$ cat src/rtl/anti_theft_ctrl_if.sv
// Countdown-timer link between the anti-theft master FSM (master) and the timer (slave).
interface anti_theft_ctrl_if #(
  parameter int W = 4
) ();
  logic         start_timer;
  logic [W-1:0] load_value;
  logic         expired;

  modport master (output start_timer, output load_value, input expired);
  modport slave  (input start_timer, input load_value, output expired);
endinterface

$ cat src/rtl/anti_theft_ctrl.sv
// Anti-theft master FSM: arms, triggers, sounds the siren and drives the countdown timer.
// Optional ANTI_THEFT_BLINK_EN: status_led blinks at 0.5 Hz while ARMED.
module anti_theft_ctrl #(
  parameter int W                   = 4,
  parameter int DEF_ARM_DELAY       = 6,
  parameter int DEF_DRIVER_DELAY    = 8,
  parameter int DEF_PASSENGER_DELAY = 15,
  parameter int DEF_ALARM_ON        = 10
) (
  input  logic                    clk,
  input  logic                    rst,
  input  logic                    ignition,
  input  logic                    door_driver,
  input  logic                    door_pass,
  input  logic                    reprogram,
  input  logic [1:0]              time_sel,
  input  logic [W-1:0]            time_value,
  input  logic                    one_hz_enable,
  anti_theft_ctrl_if.master       tmr,
  output logic                    siren,
  output logic                    status_led,
  output logic [2:0]              state_o
);

  typedef enum logic [2:0] {
    ARMED         = 3'd0,
    TRIGGERED     = 3'd1,
    ALARM         = 3'd2,
    ALARM_HOLD    = 3'd3,
    DIS_IGN_ON    = 3'd4,
    DIS_IGN_OFF   = 3'd5,
    DIS_DOOR_OPEN = 3'd6,
    ARM_WAIT      = 3'd7
  } state_t;

  localparam logic [1:0] P_ARM = 2'd0;
  localparam logic [1:0] P_DRV = 2'd1;
  localparam logic [1:0] P_PAS = 2'd2;
  localparam logic [1:0] P_ALM = 2'd3;

  state_t       state_r;
  state_t       nxt_s;
  logic [W-1:0] param_r [4];
  logic         start_r;
  logic [W-1:0] load_r;
  logic         start_s;
  logic [W-1:0] load_s;
  logic         led_s;
  logic         exp_s;
  logic         any_door_s;

  // The timer flag is stale in the cycle its restart is being issued.
  assign exp_s           = tmr.expired & ~start_r;
  assign any_door_s      = door_driver | door_pass;
  assign tmr.start_timer = start_r;
  assign tmr.load_value  = load_r;
  assign state_o         = state_r;

  // Next-state and timer-start decision; ignition > doors > expired everywhere.
  always_comb begin
    nxt_s   = state_r;
    start_s = 1'b0;
    load_s  = load_r;
    case (state_r)
      ARMED: begin
        if (ignition) begin
          nxt_s = DIS_IGN_ON;
        end else if (door_driver) begin
          nxt_s = TRIGGERED; start_s = 1'b1; load_s = param_r[P_DRV];
        end else if (door_pass) begin
          nxt_s = TRIGGERED; start_s = 1'b1; load_s = param_r[P_PAS];
        end else begin
          nxt_s = ARMED;
        end
      end
      TRIGGERED: begin
        if (ignition)   nxt_s = DIS_IGN_ON;
        else if (exp_s) nxt_s = ALARM;
        else            nxt_s = TRIGGERED;
      end
      ALARM: begin
        if (ignition) begin
          nxt_s = DIS_IGN_ON;
        end else if (!any_door_s) begin
          nxt_s = ALARM_HOLD; start_s = 1'b1; load_s = param_r[P_ALM];
        end else begin
          nxt_s = ALARM;
        end
      end
      ALARM_HOLD: begin
        if (ignition)        nxt_s = DIS_IGN_ON;
        else if (any_door_s) nxt_s = ALARM;
        else if (exp_s)      nxt_s = ARMED;
        else                 nxt_s = ALARM_HOLD;
      end
      DIS_IGN_ON: begin
        if (!ignition) nxt_s = DIS_IGN_OFF;
        else           nxt_s = DIS_IGN_ON;
      end
      DIS_IGN_OFF: begin
        if (ignition)         nxt_s = DIS_IGN_ON;
        else if (door_driver) nxt_s = DIS_DOOR_OPEN;
        else                  nxt_s = DIS_IGN_OFF;
      end
      DIS_DOOR_OPEN: begin
        if (ignition) begin
          nxt_s = DIS_IGN_ON;
        end else if (!any_door_s) begin
          nxt_s = ARM_WAIT; start_s = 1'b1; load_s = param_r[P_ARM];
        end else begin
          nxt_s = DIS_DOOR_OPEN;
        end
      end
      ARM_WAIT: begin
        if (ignition)        nxt_s = DIS_IGN_ON;
        else if (any_door_s) nxt_s = DIS_DOOR_OPEN;
        else if (exp_s)      nxt_s = ARMED;
        else                 nxt_s = ARM_WAIT;
      end
      default: begin
        nxt_s = ARMED;
      end
    endcase
  end

`ifdef ANTI_THEFT_BLINK_EN
  // LED level for the next state; blinks on each tick while staying in ARMED.
  always_comb begin
    led_s = 1'b0;
    case (nxt_s)
      ARMED: begin
        if (state_r != ARMED) led_s = 1'b1;
        else if (one_hz_enable) led_s = ~status_led;
        else led_s = status_led;
      end
      TRIGGERED, ALARM, ALARM_HOLD: led_s = 1'b1;
      default: led_s = 1'b0;
    endcase
  end
`else
  logic unused_tick_s;
  assign unused_tick_s = one_hz_enable;

  // LED level for the next state; steady in ARMED.
  always_comb begin
    led_s = 1'b0;
    case (nxt_s)
      ARMED, TRIGGERED, ALARM, ALARM_HOLD: led_s = 1'b1;
      default: led_s = 1'b0;
    endcase
  end
`endif

  // State, parameter table and registered outputs; reprogram overrides everything but rst.
  always_ff @(posedge clk) begin
    if (rst) begin
      state_r          <= ARMED;
      param_r[P_ARM]   <= W'(DEF_ARM_DELAY);
      param_r[P_DRV]   <= W'(DEF_DRIVER_DELAY);
      param_r[P_PAS]   <= W'(DEF_PASSENGER_DELAY);
      param_r[P_ALM]   <= W'(DEF_ALARM_ON);
      start_r          <= 1'b0;
      load_r           <= '0;
      siren            <= 1'b0;
      status_led       <= 1'b1;
    end else if (reprogram) begin
      param_r[time_sel] <= time_value;
      state_r           <= ARMED;
      start_r           <= 1'b0;
      load_r            <= load_r;
      siren             <= 1'b0;
      status_led        <= 1'b1;
    end else begin
      state_r    <= nxt_s;
      start_r    <= start_s;
      load_r     <= load_s;
      siren      <= (nxt_s == ALARM) || (nxt_s == ALARM_HOLD);
      status_led <= led_s;
    end
  end

endmodule
$ cat src/flat_wrapper.sv
// flat-port wrapper written by rule: the top's interface ports become plain ports
module anti_theft_ctrl_flat 
#(
  parameter int W                   = 4,
  parameter int DEF_ARM_DELAY       = 6,
  parameter int DEF_DRIVER_DELAY    = 8,
  parameter int DEF_PASSENGER_DELAY = 15,
  parameter int DEF_ALARM_ON        = 10
)
  (clk, rst, ignition, door_driver, door_pass, reprogram, time_sel, time_value, one_hz_enable, siren, status_led, state_o, tmr_start_timer, tmr_load_value, tmr_expired);
  anti_theft_ctrl_if #(.W(W)) tmr_i ();
  input  logic clk;
  input  logic rst;
  input  logic ignition;
  input  logic door_driver;
  input  logic door_pass;
  input  logic reprogram;
  input  logic [1:0] time_sel;
  input  logic [W-1:0] time_value;
  input  logic one_hz_enable;
  output logic siren;
  output logic status_led;
  output logic [2:0] state_o;
  output wire logic [$bits(tmr_i.start_timer)-1:0] tmr_start_timer;
  output wire logic [$bits(tmr_i.load_value)-1:0] tmr_load_value;
  input wire logic [$bits(tmr_i.expired)-1:0] tmr_expired;
  assign tmr_start_timer = tmr_i.start_timer;
  assign tmr_load_value = tmr_i.load_value;
  assign tmr_i.expired = tmr_expired;
  anti_theft_ctrl #(.W(W), .DEF_ARM_DELAY(DEF_ARM_DELAY), .DEF_DRIVER_DELAY(DEF_DRIVER_DELAY), .DEF_PASSENGER_DELAY(DEF_PASSENGER_DELAY), .DEF_ALARM_ON(DEF_ALARM_ON)) u_core (.clk(clk), .rst(rst), .ignition(ignition), .door_driver(door_driver), .door_pass(door_pass), .reprogram(reprogram), .time_sel(time_sel), .time_value(time_value), .one_hz_enable(one_hz_enable), .tmr(tmr_i), .siren(siren), .status_led(status_led), .state_o(state_o));
endmodule
$ cat config.mk
export PLATFORM = ihp-sg13g2
export DESIGN_NAME = anti_theft_ctrl_flat
export DESIGN_NICKNAME = d
export VERILOG_FILES = /design/src/rtl/anti_theft_ctrl_if.sv /design/src/rtl/anti_theft_ctrl.sv /design/src/flat_wrapper.sv
export SDC_FILE = /design/constraint.sdc
export NUM_CORES = 1
export LEC_CHECK = 0
export BUFFER_PORTS_ARGS = -buffer_cell sg13g2_buf_4
export CAP_MARGIN = 20
export CELL_PAD_IN_SITES_DETAIL_PLACEMENT = 0
export CELL_PAD_IN_SITES_GLOBAL_PLACEMENT = 2
export CORE_MARGIN = 20
export CORE_UTILIZATION = 39
export CTS_CLUSTER_SIZE = 5
export DETAILED_ROUTE_END_ITERATION = 10
export PLACE_DENSITY_LB_ADDON = 0.1
export SLEW_MARGIN = 25
export SYNTH_ARGS = -nofsm -noshare
export SYNTH_HDL_FRONTEND = slang
export SYNTH_SLANG_ARGS = --single-unit
export TNS_END_PERCENT = 20
$ cat constraint.sdc
create_clock -name clk -period 1.1 [get_ports clk]
set_clock_uncertainty 0.05 [all_clocks]
set_input_delay 0.11 -clock clk [delete_from_list [all_inputs] [get_ports clk]]
set_output_delay 0.11 -clock clk [all_outputs]
set_load 0.01 [all_outputs]
Word level (Yosys, flattened, before mapping):

Memory sizes are Yosys's and may differ from the RTL's.
Index checks and enable logic that the tools add are counted.

* bits in writable memories: 16
* logic and storage cells: 77
* memories: 1
* bits of input ports: 14
* register bits after elaboration: 10
* memory bits (read-only): 0
* bits in latches: 0
* output and inout bits: 10

* div/mod/pow operators: 0
* equality and inequality tests: 16
* magnitude comparators: 0
* add/sub/neg operators: 0
* bitwise gates (word level): 4
* multiplexer cells: 42
* reductions and logical operators: 9
* shift-type cells: 0
* multipliers: 0

Memory list
* u_core.param_r: depth 4, bits a word 4, read ports 4, clocked after Yosys merged registers in 0, wr ports 4, line anti_theft_ctrl.sv:43 `logic [W-1:0] param_r [4];`

Operators with widths (count)
* 3-bit two-way mux: 11
* 4-bit two-way mux: 8
* 3-bit case mux with 8 select lines: 1
* 1-bit two-way mux: 16
* 3-bit by 2-bit equality test with 1-bit output (second input constant): 4
* 3-bit equality test (second input constant): 4
* 4-bit case mux with 3 select lines: 1
* 2-bit inequality test (second input constant): 5
* 2-bit two-way mux: 4
* 8-bit AND reduction: 1
* 4-bit OR reduction: 2
* 3-bit by 1-bit equality test with 1-bit output (second input constant): 2
* 3-bit logical NOT: 2
* 2-bit OR reduction: 2
* 3-bit inequality test (second input constant): 1
* 3-bit nonzero test: 1
* 1-bit inverter: 2
* 1-bit case mux with 2 select lines: 1
* 1-bit bitwise AND: 1
* 1-bit logical OR: 1
* 1-bit bitwise OR: 1

Longest topological paths before layout:

Gate-level depths: netlist (run 1).

* depth after elaboration: 9
* mapped depth: 5
* mapped depth without buffers: 4

Least setup slack after synthesis (run 1):

OpenSTA, ideal clock, no wires.

* path type: register -> register
* start: register u_core.state_r[2] (netlist: u_core.state_o[2])
* end: register u_core.load_r[0] (netlist: u_core.tmr.load_value[0])
* path buffers: 1
* setup time: 0.119 ns
* required time: 0.931 ns
* arrival: 0.778 ns
* period minus slack after synthesis: 0.947 ns
* slack: 0.153 ns
* cell stages (with the launch flop): 6
* cell sequence: dfrbpq_1 -> buf_4 -> mux2_1 -> mux2_1 -> and3_1 -> a21o_1

* word-level cells in the longest chain between the ends: 3
* elaborated cells on any way between the ends: 12
* classes of those cells: eq/ne: 8; mux: 1; reduce/logical: 3

RTL lines
* start: declaration: line anti_theft_ctrl.sv:41 `state_t state_r;`
* start signal: assignment: line anti_theft_ctrl.sv:174 `state_r <= nxt_s;`
* 3-bit equality test, or another cell as far along: line anti_theft_ctrl.sv:64 `case (state_r)`
* 2-bit inequality test (no source line), or another cell as far along
* 8-bit AND reduction (no source line)
* end signal: assignment: line anti_theft_ctrl.sv:170 `load_r <= load_r;`
* end signal: assignment: line anti_theft_ctrl.sv:176 `load_r <= load_s;`
* end: declaration: line anti_theft_ctrl.sv:45 `logic [W-1:0] load_r;`

Parallel ways exist; a longest one is shown, timed or not.
A chain may end at the register's enable or synchronous reset.

Final worst setup path (run 1):

Ends and elaborated chain as after synthesis.

==> out/metrics.cfg, run 1 <==
[cts]
cts_buffers = 5
cts_tree = done
clock_latency_ps = 200
clock_path_buffers = 2
htreeDepth = 2
post_cts_resized = 0
path_clk_slew_ps = 50
clockRootBuffer = buf_4
cts_sinks = 26
cts_hold_buf = 0
cts_setup_buffers = 0

[power]
swShare_pct = 16.7
ir_worst_vdd_v = 0.00344
p_int_mw = 1.54
seq_power_share_pct = 69.2
cellLeakagePower_nw = 203
p_per_area_mw_per_mm2 = 605
p_comb_share_pct = 9.5
p_clk_share_pct = 21.3
switchingPower_mw = 0.308

[routing]
via_per_inst = 5.36
drt_iter0_markers = 45
routed-wl-metal4_um = 78
drtPass1Iterations = 4
ant_nets = 0
route.metal3.wl_um = 1900
wirelength_metal2_um = 2210
wl_per_cell_um = 23.6
routed_wl_um = 4190
vias = 949
drc_errors = 0

[cells_and_area]
drive_above_1_share_pct = 22.6
diodes = 0
layout.nets = 191
finalNonFillerCells = 177
area_delta_synth_final_pct = 20.2

[sta]
setup_tns_ps = 0
slew_viol_final = 0
slew_headroom_pct = 90.8
fin_ws_ps = 100
finalCriticalPeriod_ps = 1000
setup_viol = 0
whs_ps = 21.0
final_hold_viol_count = 0
fmax_mhz = 1000
rsz0062_at_grt = false
min_period_over_period_pct = 90.9
drv_fanout = 0
max_slew.worst_pin.slew_ps = 231

[synth]
synth-seq-cells = 26
synth_comb_area_leader = multiplexers
synth_mux_area_share_pct = 21.0
yosysTopAreaCellShare_pct = 50.0
synth_commonest_cells = dfrbpq_1 (26), mux2_1 (24), nor2b_1 (10), or2_1 (9), mux2_2 (5)
synth_top_flop_cell = dfrbpq_1
yosysUniqueCellTypes = 30
ys_warn_count = 1
netlist_instances = 122
avgSynthCellArea_um2 = 20.9
synth_seq_area_share_pct = 50.0
synthSimpleGateAreaFrac_pct = 18.3
synth_area_leaders = dfrbpq_1 (50%), mux2_1 (17%), mux2_2 (3.9%), nor2b_1 (3.6%), or2_1 (3.2%)
synth_compound_area_share_pct = 4.84
synthXorXnorAreaFrac_pct = 0
yosys.area.top_type = dfrbpq_1
yosysMostFrequentCell = dfrbpq_1
netlist_area_mm2 = 0.00255

[die]
row_count = 20
die_y_um = 121
core_area_mm2 = 0.00606
pin_count = 24
die_area_mm2 = 0.0146
die_x_um = 121
tap_cells = 0
start_util_pct = 42.0

[placement]
dpl.cell_count = 170
pre_cts_ws_ps = 96.5
io_buffers = 22
gp_congestion = 0.485
place_hpwl_um = 3200

[worst_setup_path]
endpoint_kind = flop
crit_path_start_kind = flop
crit_required_ps = 1130
rrSetupSlack_ps = 100
crit_type = reg -> reg
crit_arrival_ps = 1030
path_max_fanout = 7

[grt]
antenna_found_initial = 0
grt_pass1_vias = 1007
grt_max_degree = 9
grt_first_pass_wirelength_um = 6490
grtUsageTotal_pct = 4.22
gr-total-overflow = 0

[outcome]
status = complete, no violations

[job]
cap_violations = 0

[hold_path]
hold_class = in -> reg

[worst paths after layout]
path                                         startpoint                                     to  cells after the start
hold / removal                                      rst           u_core.state_o[2]$_SDFF_PP0_                      2
setup reg to reg           u_core.state_o[2]$_SDFF_PP0_  u_core.tmr.load_value[0]$_SDFFE_PP0P_                      4
setup / recovery           u_core.state_o[2]$_SDFF_PP0_  u_core.tmr.load_value[0]$_SDFFE_PP0P_                      4
hold reg to reg   u_core.tmr.load_value[1]$_SDFFE_PP0P_  u_core.tmr.load_value[1]$_SDFFE_PP0P_                      1
[metal layers]
| layer | vias up | track usage, % | share of wire [%] |
|---|---|---|---|
| Metal5 | - | 0 | 0 |
| Metal4 | 0 | 0 | 1.9 |
| Metal2 | 411 | 10.8 | 53 |
| Metal3 | 10 | 6.63 | 45 |
| Metal1 | 528 | - | - |
[metrics by stage]
step	util [%]	power, mW	cell area, um2
global route	50.5	1.91	3060
finish	50.5	1.85	3060
detailed placement	49.1	1.48	2980
CTS	50.5	1.86	3060
floorplan	-	1.42	2730
global placement	49.1	1.47	2980
[layout by cell type, fill, tap and decap left out, drive strengths merged]
cell    synthesis  layout
a21oi           4       4
inv             3       5
tiehi           1      26
a22oi           2       2
a21o            4       4
and3            4       4
nor2b          11      11
o21ai           1       1
nand3           2       2
or3             2       2
mux2           29      29
dfrbpq         26      26
nor3            6       6
buf             6      34
or2             9       9
nor2            5       5
and2            2       2
nand4           2       2
nor4            1       1
nand2b          2       2
[worst max-delay path, cell delays in order, from the launching register on]
cell	delay (ps)
dfrbpq_1	310
mux2_1	210
mux2_1	120
and3_1	90
a21o_1	110
[power by group through the flow]
stage / Combinational, mW / Clock, mW / Sequential (mW)
CTS: 0.177 / 0.406 / 1.28
floorplan: 0.119 / 0 / 1.30
global placement: 0.174 / 0 / 1.30
global route: 0.193 / 0.439 / 1.28
finish: 0.175 / 0.394 / 1.28
detailed placement: 0.176 / 0 / 1.30
[flip-flops by register name, summed over array words and instances, names as in the netlist]
name	flops
u_core.param_r	16
u_core.tmr.start_timer	1
u_core.status_led	1
u_core.siren	1
u_core.state_o	3
u_core.tmr.load_value	4
[logic make-up after synthesis]
family,count (synthesis)
buffers and inverters,9
multiplexers,29
other,1
AND/OR/NAND/NOR,46
flip-flops,26
AO/OA/AOI/OAI,11
[final cells by class]
| cell class | instances | area, um2 |
|---|---|---|
| Inverter | 3 | 18.1 |
| Clock inverter | 2 | 10.9 |
| Sequential cell | 26 | 1270 |
| Tie cell | 26 | 189 |
| Multi-Input combinational cell | 86 | 1120 |
| Clock buffer | 5 | 72.6 |
| Fill cell | 350 | 3000 |
| Timing Repair Buffer | 29 | 370 |
Power figures use the tool's default switching activity.
==> inputs of run 2 (changes only) <==
--- a/config.mk
+++ b/config.mk
@@ -10,7 +10,8 @@
 export CELL_PAD_IN_SITES_DETAIL_PLACEMENT = 0
 export CELL_PAD_IN_SITES_GLOBAL_PLACEMENT = 2
 export CORE_MARGIN = 20
-export CORE_UTILIZATION = 39
+export CORE_UTILIZATION = 41
+export CTS_BUF_LIST = sg13g2_buf_8
 export CTS_CLUSTER_SIZE = 5
 export DETAILED_ROUTE_END_ITERATION = 10
 export PLACE_DENSITY_LB_ADDON = 0.1
==> run 2 against run 1 <==
Against the previous run:
- register-to-register slack better by 40 ps
- clock-buffer cell count unchanged
- cell area up 2.2%
- non-clock buffer count is 3 higher
- global-route usage up 0.21 points
- core utilization increased by 2.4 points
- fmax up 4.7%
- first-iteration DRC count is 24% higher
- hold slack better by 50 ps
- critical path depth is the same
- critical path type unchanged
- clock power rose by 44%
- sequential share of layout area is 0.89 points lower
==> out/metrics.cfg, run 2 (synthesis results as in run 1) <==
[cts]
clock_path_buffers = 2  ; unchanged
cts_buffers = 5  ; unchanged
cts_tree = done  ; unchanged
cts_setup_buffers = 0  ; unchanged
htreeDepth = 2  ; unchanged
cts_sinks = 26  ; unchanged
post_cts_resized = 0  ; unchanged
cts_hold_buf = 0  ; unchanged
path_clk_slew_ps = 30  ; was 50 ps
clockRootBuffer = buf_8  ; was buf_4
clock_latency_ps = 140  ; was 200 ps

[sta]
setup_tns_ps = 0  ; unchanged
final_hold_viol_count = 0  ; unchanged
finalCriticalPeriod_ps = 955  ; was 1000 ps
whs_ps = 70.8  ; was 21.0 ps
fmax_mhz = 1050  ; was 1000 MHz
rsz0062_at_grt = false  ; unchanged
drv_fanout = 0  ; unchanged
slew_viol_final = 0  ; unchanged
setup_viol = 0  ; unchanged
slew_headroom_pct = 90.3  ; was 90.8%
min_period_over_period_pct = 86.8  ; was 90.9%
max_slew.worst_pin.slew_ps = 242  ; was 231 ps

[die]
pin_count = 24  ; unchanged
die_y_um = 119  ; was 121 um
die_x_um = 119  ; was 121 um
start_util_pct = 43.0  ; was 42.0%
tap_cells = 0  ; unchanged
core_area_mm2 = 0.00591  ; was 0.00606 mm2
die_area_mm2 = 0.0141  ; was 0.0146 mm2
row_count = 20  ; unchanged

[worst_setup_path]
crit_path_start_kind = flop  ; unchanged
crit_chain = mux2_1 -> mux2_1 -> and3_1 -> a21o_1  ; unchanged
slowest_delay_ps = 270  ; was 310 ps
endpoint_kind = flop  ; unchanged
path_max_fanout = 6  ; was 7
crit_path_frequent_cell = mux2_1  ; unchanged
crit_required_ps = 1080  ; was 1130 ps
crit_arrival_ps = 930  ; was 1030 ps
path_delay_family = multiplexers  ; unchanged
rrSetupSlack_ps = 140  ; was 100 ps
crit_buf_inv = 0  ; unchanged
crit_type = reg -> reg  ; unchanged
cp_slowest_cell = dfrbpq_1  ; unchanged

[grt]
grt_first_pass_wirelength_um = 6780  ; was 6490 um
grt_pass1_vias = 1088  ; was 1007
metal3_usage_pct = 6.96  ; was 6.63%
use_metal2_pct = 11.3  ; was 10.8%
busiest_layer = Metal2  ; unchanged
grtUsageTotal_pct = 4.43  ; was 4.22%
gr-total-overflow = 0  ; unchanged
grt_max_degree = 9  ; unchanged
antenna_found_initial = 0  ; unchanged
grtUsagemetal4_pct = 0  ; unchanged

[cells_and_area]
multi_input_area_mm2 = 0.00112  ; unchanged
area_delta_synth_final_pct = 22.8  ; was 20.2%
utilization_pct = 52.9  ; was 50.5%
largest_reg_flops = 16  ; unchanged
n_fill_cell = 354  ; was 350
layout_common_cells = dfrbpq_1 (26), tiehi (26), mux2_1 (24)  ; was buf_4 (27), dfrbpq_1 (26), tiehi (26)
regArea_mm2 = 0.00127  ; unchanged
top_register = u_core.param_r  ; unchanged
drive_above_1_share_pct = 22.2  ; was 22.6%
layout.nets = 194  ; was 191
diodes = 0  ; unchanged

[routing]
wl_per_cell_um = 22.8  ; was 23.6 um
drtPass1Iterations = 4  ; unchanged
drt_iter0_markers = 56  ; was 45
via_per_inst = 5.27  ; was 5.36
drc_errors = 0  ; unchanged
routed_wl_um = 4100  ; was 4190 um
vias = 949  ; unchanged
ant_nets = 0  ; unchanged

[power]
ir_worst_vdd_v = 0.00372  ; was 0.00344 V
p_per_area_mw_per_mm2 = 650  ; was 605 mW/mm2
switchingPower_mw = 0.315  ; was 0.308 mW
cellLeakagePower_nw = 188  ; was 203 nW
p_clk_share_pct = 27.9  ; was 21.3%
finalPower_mw = 2.03  ; was 1.85 mW
swShare_pct = 15.5  ; was 16.7%
p_int_mw = 1.72  ; was 1.54 mW
p_comb_share_pct = 8.8  ; was 9.5%
seq_power_share_pct = 63.3  ; was 69.2%

[outcome]
status = complete, no violations  ; unchanged

[placement]
gp_congestion = 0.473  ; was 0.485
io_buffers = 22  ; unchanged
place_hpwl_um = 3160  ; was 3200 um

[job]
cap_violations = 0  ; unchanged

[hold_path]
hold_class = in -> reg  ; unchanged

[run 2: final cells by class]
| cell class | instances | area share, % |
|---|---|---|
| flip-flops and latches | 26 | 40.7 |
| repair buffers | 32 | 12.5 |
| multi-input cells | 86 | 36.0 |
| inverters | 3 | 0.580 |
| clock inverters | 2 | 0.348 |
| clock buffers | 5 | 3.77 |
| tie cells | 26 | 6.04 |
[run 2: final timing paths]
check / start / endpoint / depth (start not counted)
max: u_core.state_o[2]$_SDFF_PP0_ / u_core.tmr.load_value[3]$_SDFFE_PP0P_ / 4
min: reprogram / u_core.state_o[2]$_SDFF_PP0_ / 2
max reg2reg: u_core.state_o[2]$_SDFF_PP0_ / u_core.tmr.load_value[3]$_SDFFE_PP0P_ / 4
min reg2reg: u_core.tmr.load_value[1]$_SDFFE_PP0P_ / u_core.tmr.load_value[1]$_SDFFE_PP0P_ / 1
[run 2: metrics by stage]
step,instance area [um2],setup WS [ps],cells
after floorplan,2730,153,147
after global placement,3000,136,173
after detailed placement,3000,129,173
after CTS,3130,128,180
after global routing,3130,72.7,180
final,3130,145,180
[run 2: routing by layer]
metal | share of wire [%] | up-vias | wire length (um)
Metal5 | 0 | - | 0
Metal4 | 0.12 | 0 | 5
Metal3 | 44 | 2 | 1790
Metal2 | 56 | 411 | 2310
Metal1 | - | 536 | -
[run 2: power groups by stage]
stage	clock network [mW]	registers, mW	logic (mW)
3_3_place_gp	0	1.30	0.177
6_report	0.568	1.29	0.178
4_1_cts	0.581	1.29	0.179
5_1_grt	0.611	1.29	0.196
2_1_floorplan	0	1.30	0.119
3_5_place_dp	0	1.30	0.178
==> inputs of run 3 (changes only) <==
--- a/config.mk
+++ b/config.mk
@@ -15,6 +15,7 @@
 export CTS_CLUSTER_SIZE = 5
 export DETAILED_ROUTE_END_ITERATION = 10
 export PLACE_DENSITY_LB_ADDON = 0.1
+export REMOVE_ABC_BUFFERS = 1
 export SLEW_MARGIN = 25
 export SYNTH_ARGS = -nofsm -noshare
 export SYNTH_HDL_FRONTEND = slang
==> run 3 against run 2 <==
Against the previous run:
- flip-flop and latch count is the same
- die area did not move
- sequential power about the same
- global-route usage down 0.14 points
- total power up 0.73%
- wire length rose by 0.49%
- worst setup slack worse by 43 ps
- clock-buffer cell count unchanged
- combinational power barely moved
- highest routed layer unchanged
==> out/metrics.cfg, run 3 (synthesis results as in run 1) <==
[outcome]
status = complete, no violations  ; unchanged

[die]
start_util_pct = 43.0  ; unchanged
die_y_um = 119  ; unchanged
tap_cells = 0  ; unchanged
die_area_mm2 = 0.0141  ; unchanged
die_x_um = 119  ; unchanged
row_count = 20  ; unchanged
pin_count = 24  ; unchanged
core_area_mm2 = 0.00591  ; unchanged

[cts]
cts_sinks = 26  ; unchanged
clockRootBuffer = buf_8  ; unchanged
cts_tree = done  ; unchanged
cts_buffers = 5  ; unchanged
cts_setup_buffers = 0  ; unchanged
htreeDepth = 2  ; unchanged
cts_hold_buf = 0  ; unchanged
path_clk_slew_ps = 30  ; about the same
clock_path_buffers = 2  ; unchanged
post_cts_resized = 0  ; unchanged
clock_latency_ps = 140  ; about the same

[sta]
rsz0062_at_grt = false  ; unchanged
finalCriticalPeriod_ps = 998  ; was 955 ps
fin_ws_ps = 102  ; was 145 ps
slew_viol_final = 0  ; unchanged
fmax_mhz = 1000  ; was 1050 MHz
setup_tns_ps = 0  ; unchanged
setup_viol = 0  ; unchanged
final_hold_viol_count = 0  ; unchanged
drv_fanout = 0  ; unchanged
slew_headroom_pct = 90.8  ; was 90.3%
max_slew.worst_pin.slew_ps = 232  ; was 242 ps
min_period_over_period_pct = 90.7  ; was 86.8%
whs_ps = 69.8  ; was 70.8 ps

[worst_setup_path]
crit_type = reg -> reg  ; unchanged
crit_path_frequent_cell = mux2_1  ; unchanged
crit_required_ps = 1080  ; about the same
slowest_delay_ps = 300  ; was 270 ps
cp_slowest_cell = dfrbpq_1  ; unchanged
crit_chain = mux2_1 -> mux2_1 -> and3_1 -> a21o_1  ; unchanged
crit_buf_inv = 0  ; unchanged
path_delay_family = multiplexers  ; unchanged
crit_arrival_ps = 980  ; was 930 ps
path_max_fanout = 8  ; was 6
crit_path_start_kind = flop  ; unchanged
endpoint_kind = flop  ; unchanged

[grt]
grt_pass1_vias = 1035  ; was 1088
antenna_found_initial = 0  ; unchanged
grtUsageTotal_pct = 4.29  ; was 4.43%
grt_first_pass_wirelength_um = 6490  ; was 6780 um
grt_max_degree = 9  ; unchanged
gr-total-overflow = 0  ; unchanged

[routing]
route.metal3.wl_um = 1840  ; was 1790 um
drc_errors = 0  ; unchanged
maxUsedRoutingLayer = Metal4  ; unchanged
routed-wl-metal4_um = 17  ; was 5 um
ant_nets = 0  ; unchanged
wl_per_cell_um = 23.2  ; was 22.8 um
drtPass1Iterations = 4  ; unchanged
routed_wl_um = 4120  ; was 4100 um
wirelength_metal2_um = 2270  ; was 2310 um
via_per_inst = 5.33  ; was 5.27
vias = 949  ; unchanged
drt_iter0_markers = 18  ; was 56

[job]
cap_violations = 0  ; unchanged

[placement]
placed_cell_area_mm2 = 0.00299  ; was 0.00300 mm2
place_hpwl_um = 3170  ; was 3160 um
pre_cts_ws_ps = 89.9  ; was 129 ps
gp_congestion = 0.473  ; about the same
io_buffers = 22  ; unchanged

[power]
p_per_area_mw_per_mm2 = 657  ; was 650 mW/mm2
finalPower_mw = 2.05  ; was 2.03 mW
ir_worst_vdd_v = 0.00388  ; was 0.00372 V
cellLeakagePower_nw = 191  ; was 188 nW

[cells_and_area]
top_register = u_core.param_r  ; unchanged
drive_above_1_share_pct = 23.6  ; was 22.2%
largest_reg_flops = 16  ; unchanged
area_delta_synth_final_pct = 22.4  ; was 22.8%
fin_area_mm2 = 0.00312  ; was 0.00313 mm2
layout_common_cells = dfrbpq_1 (26), tiehi (26), mux2_1 (24)  ; unchanged
diodes = 0  ; unchanged
layout.nets = 192  ; was 194

[hold_path]
hold_class = in -> reg  ; unchanged

[run 3: routing by layer]
metal,vias up,global-route usage (%)
Metal3,7,6.83
Metal2,414,10.8
Metal5,-,0
Metal1,528,-
Metal4,0,0
[run 3: path summary, 6_finish.rpt]
check                                        start                               endpoint  slack [ps]  cells after the start
min reg2reg  u_core.tmr.load_value[1]$_SDFFE_PP0P_  u_core.tmr.load_value[1]$_SDFFE_PP0P_         260                      1
max                   u_core.state_o[2]$_SDFF_PP0_  u_core.tmr.load_value[1]$_SDFFE_PP0P_         100                      4
min                                      reprogram           u_core.state_o[2]$_SDFF_PP0_          70                      2
max reg2reg           u_core.state_o[2]$_SDFF_PP0_  u_core.tmr.load_value[1]$_SDFFE_PP0P_         100                      4
[run 3: through the flow]
stage / utilization [%] / instances
floorplan: - / 141
CTS: 52.7 / 178
detailed placement: 50.5 / 171
global route: 52.7 / 178
global placement: 50.5 / 171
finish: 52.7 / 178
[run 3: worst reg2reg max path: cells and delay by family, from the launching register on]
kind	cells	stage delay [ps]
flops	1	300
mux	2	340
compound gates	1	100
simple gates	1	90
[run 3: area by class of cell]
cell class	instances	area [um2]
Fill cell	343	2800
Sequential cell	26	1270
Multi-Input combinational cell	86	1120
Timing Repair Buffer	30	381
Tie cell	26	189
Clock buffer	5	118
Inverter	3	18.1
Clock inverter	2	10.9
[run 3: where the power goes]
part / switching (mW) / internal [mW] / total, mW
Clock: 0.242 / 0.342 / 0.583
Combinational: 0.0755 / 0.101 / 0.177
Sequential: 0.0126 / 1.27 / 1.29
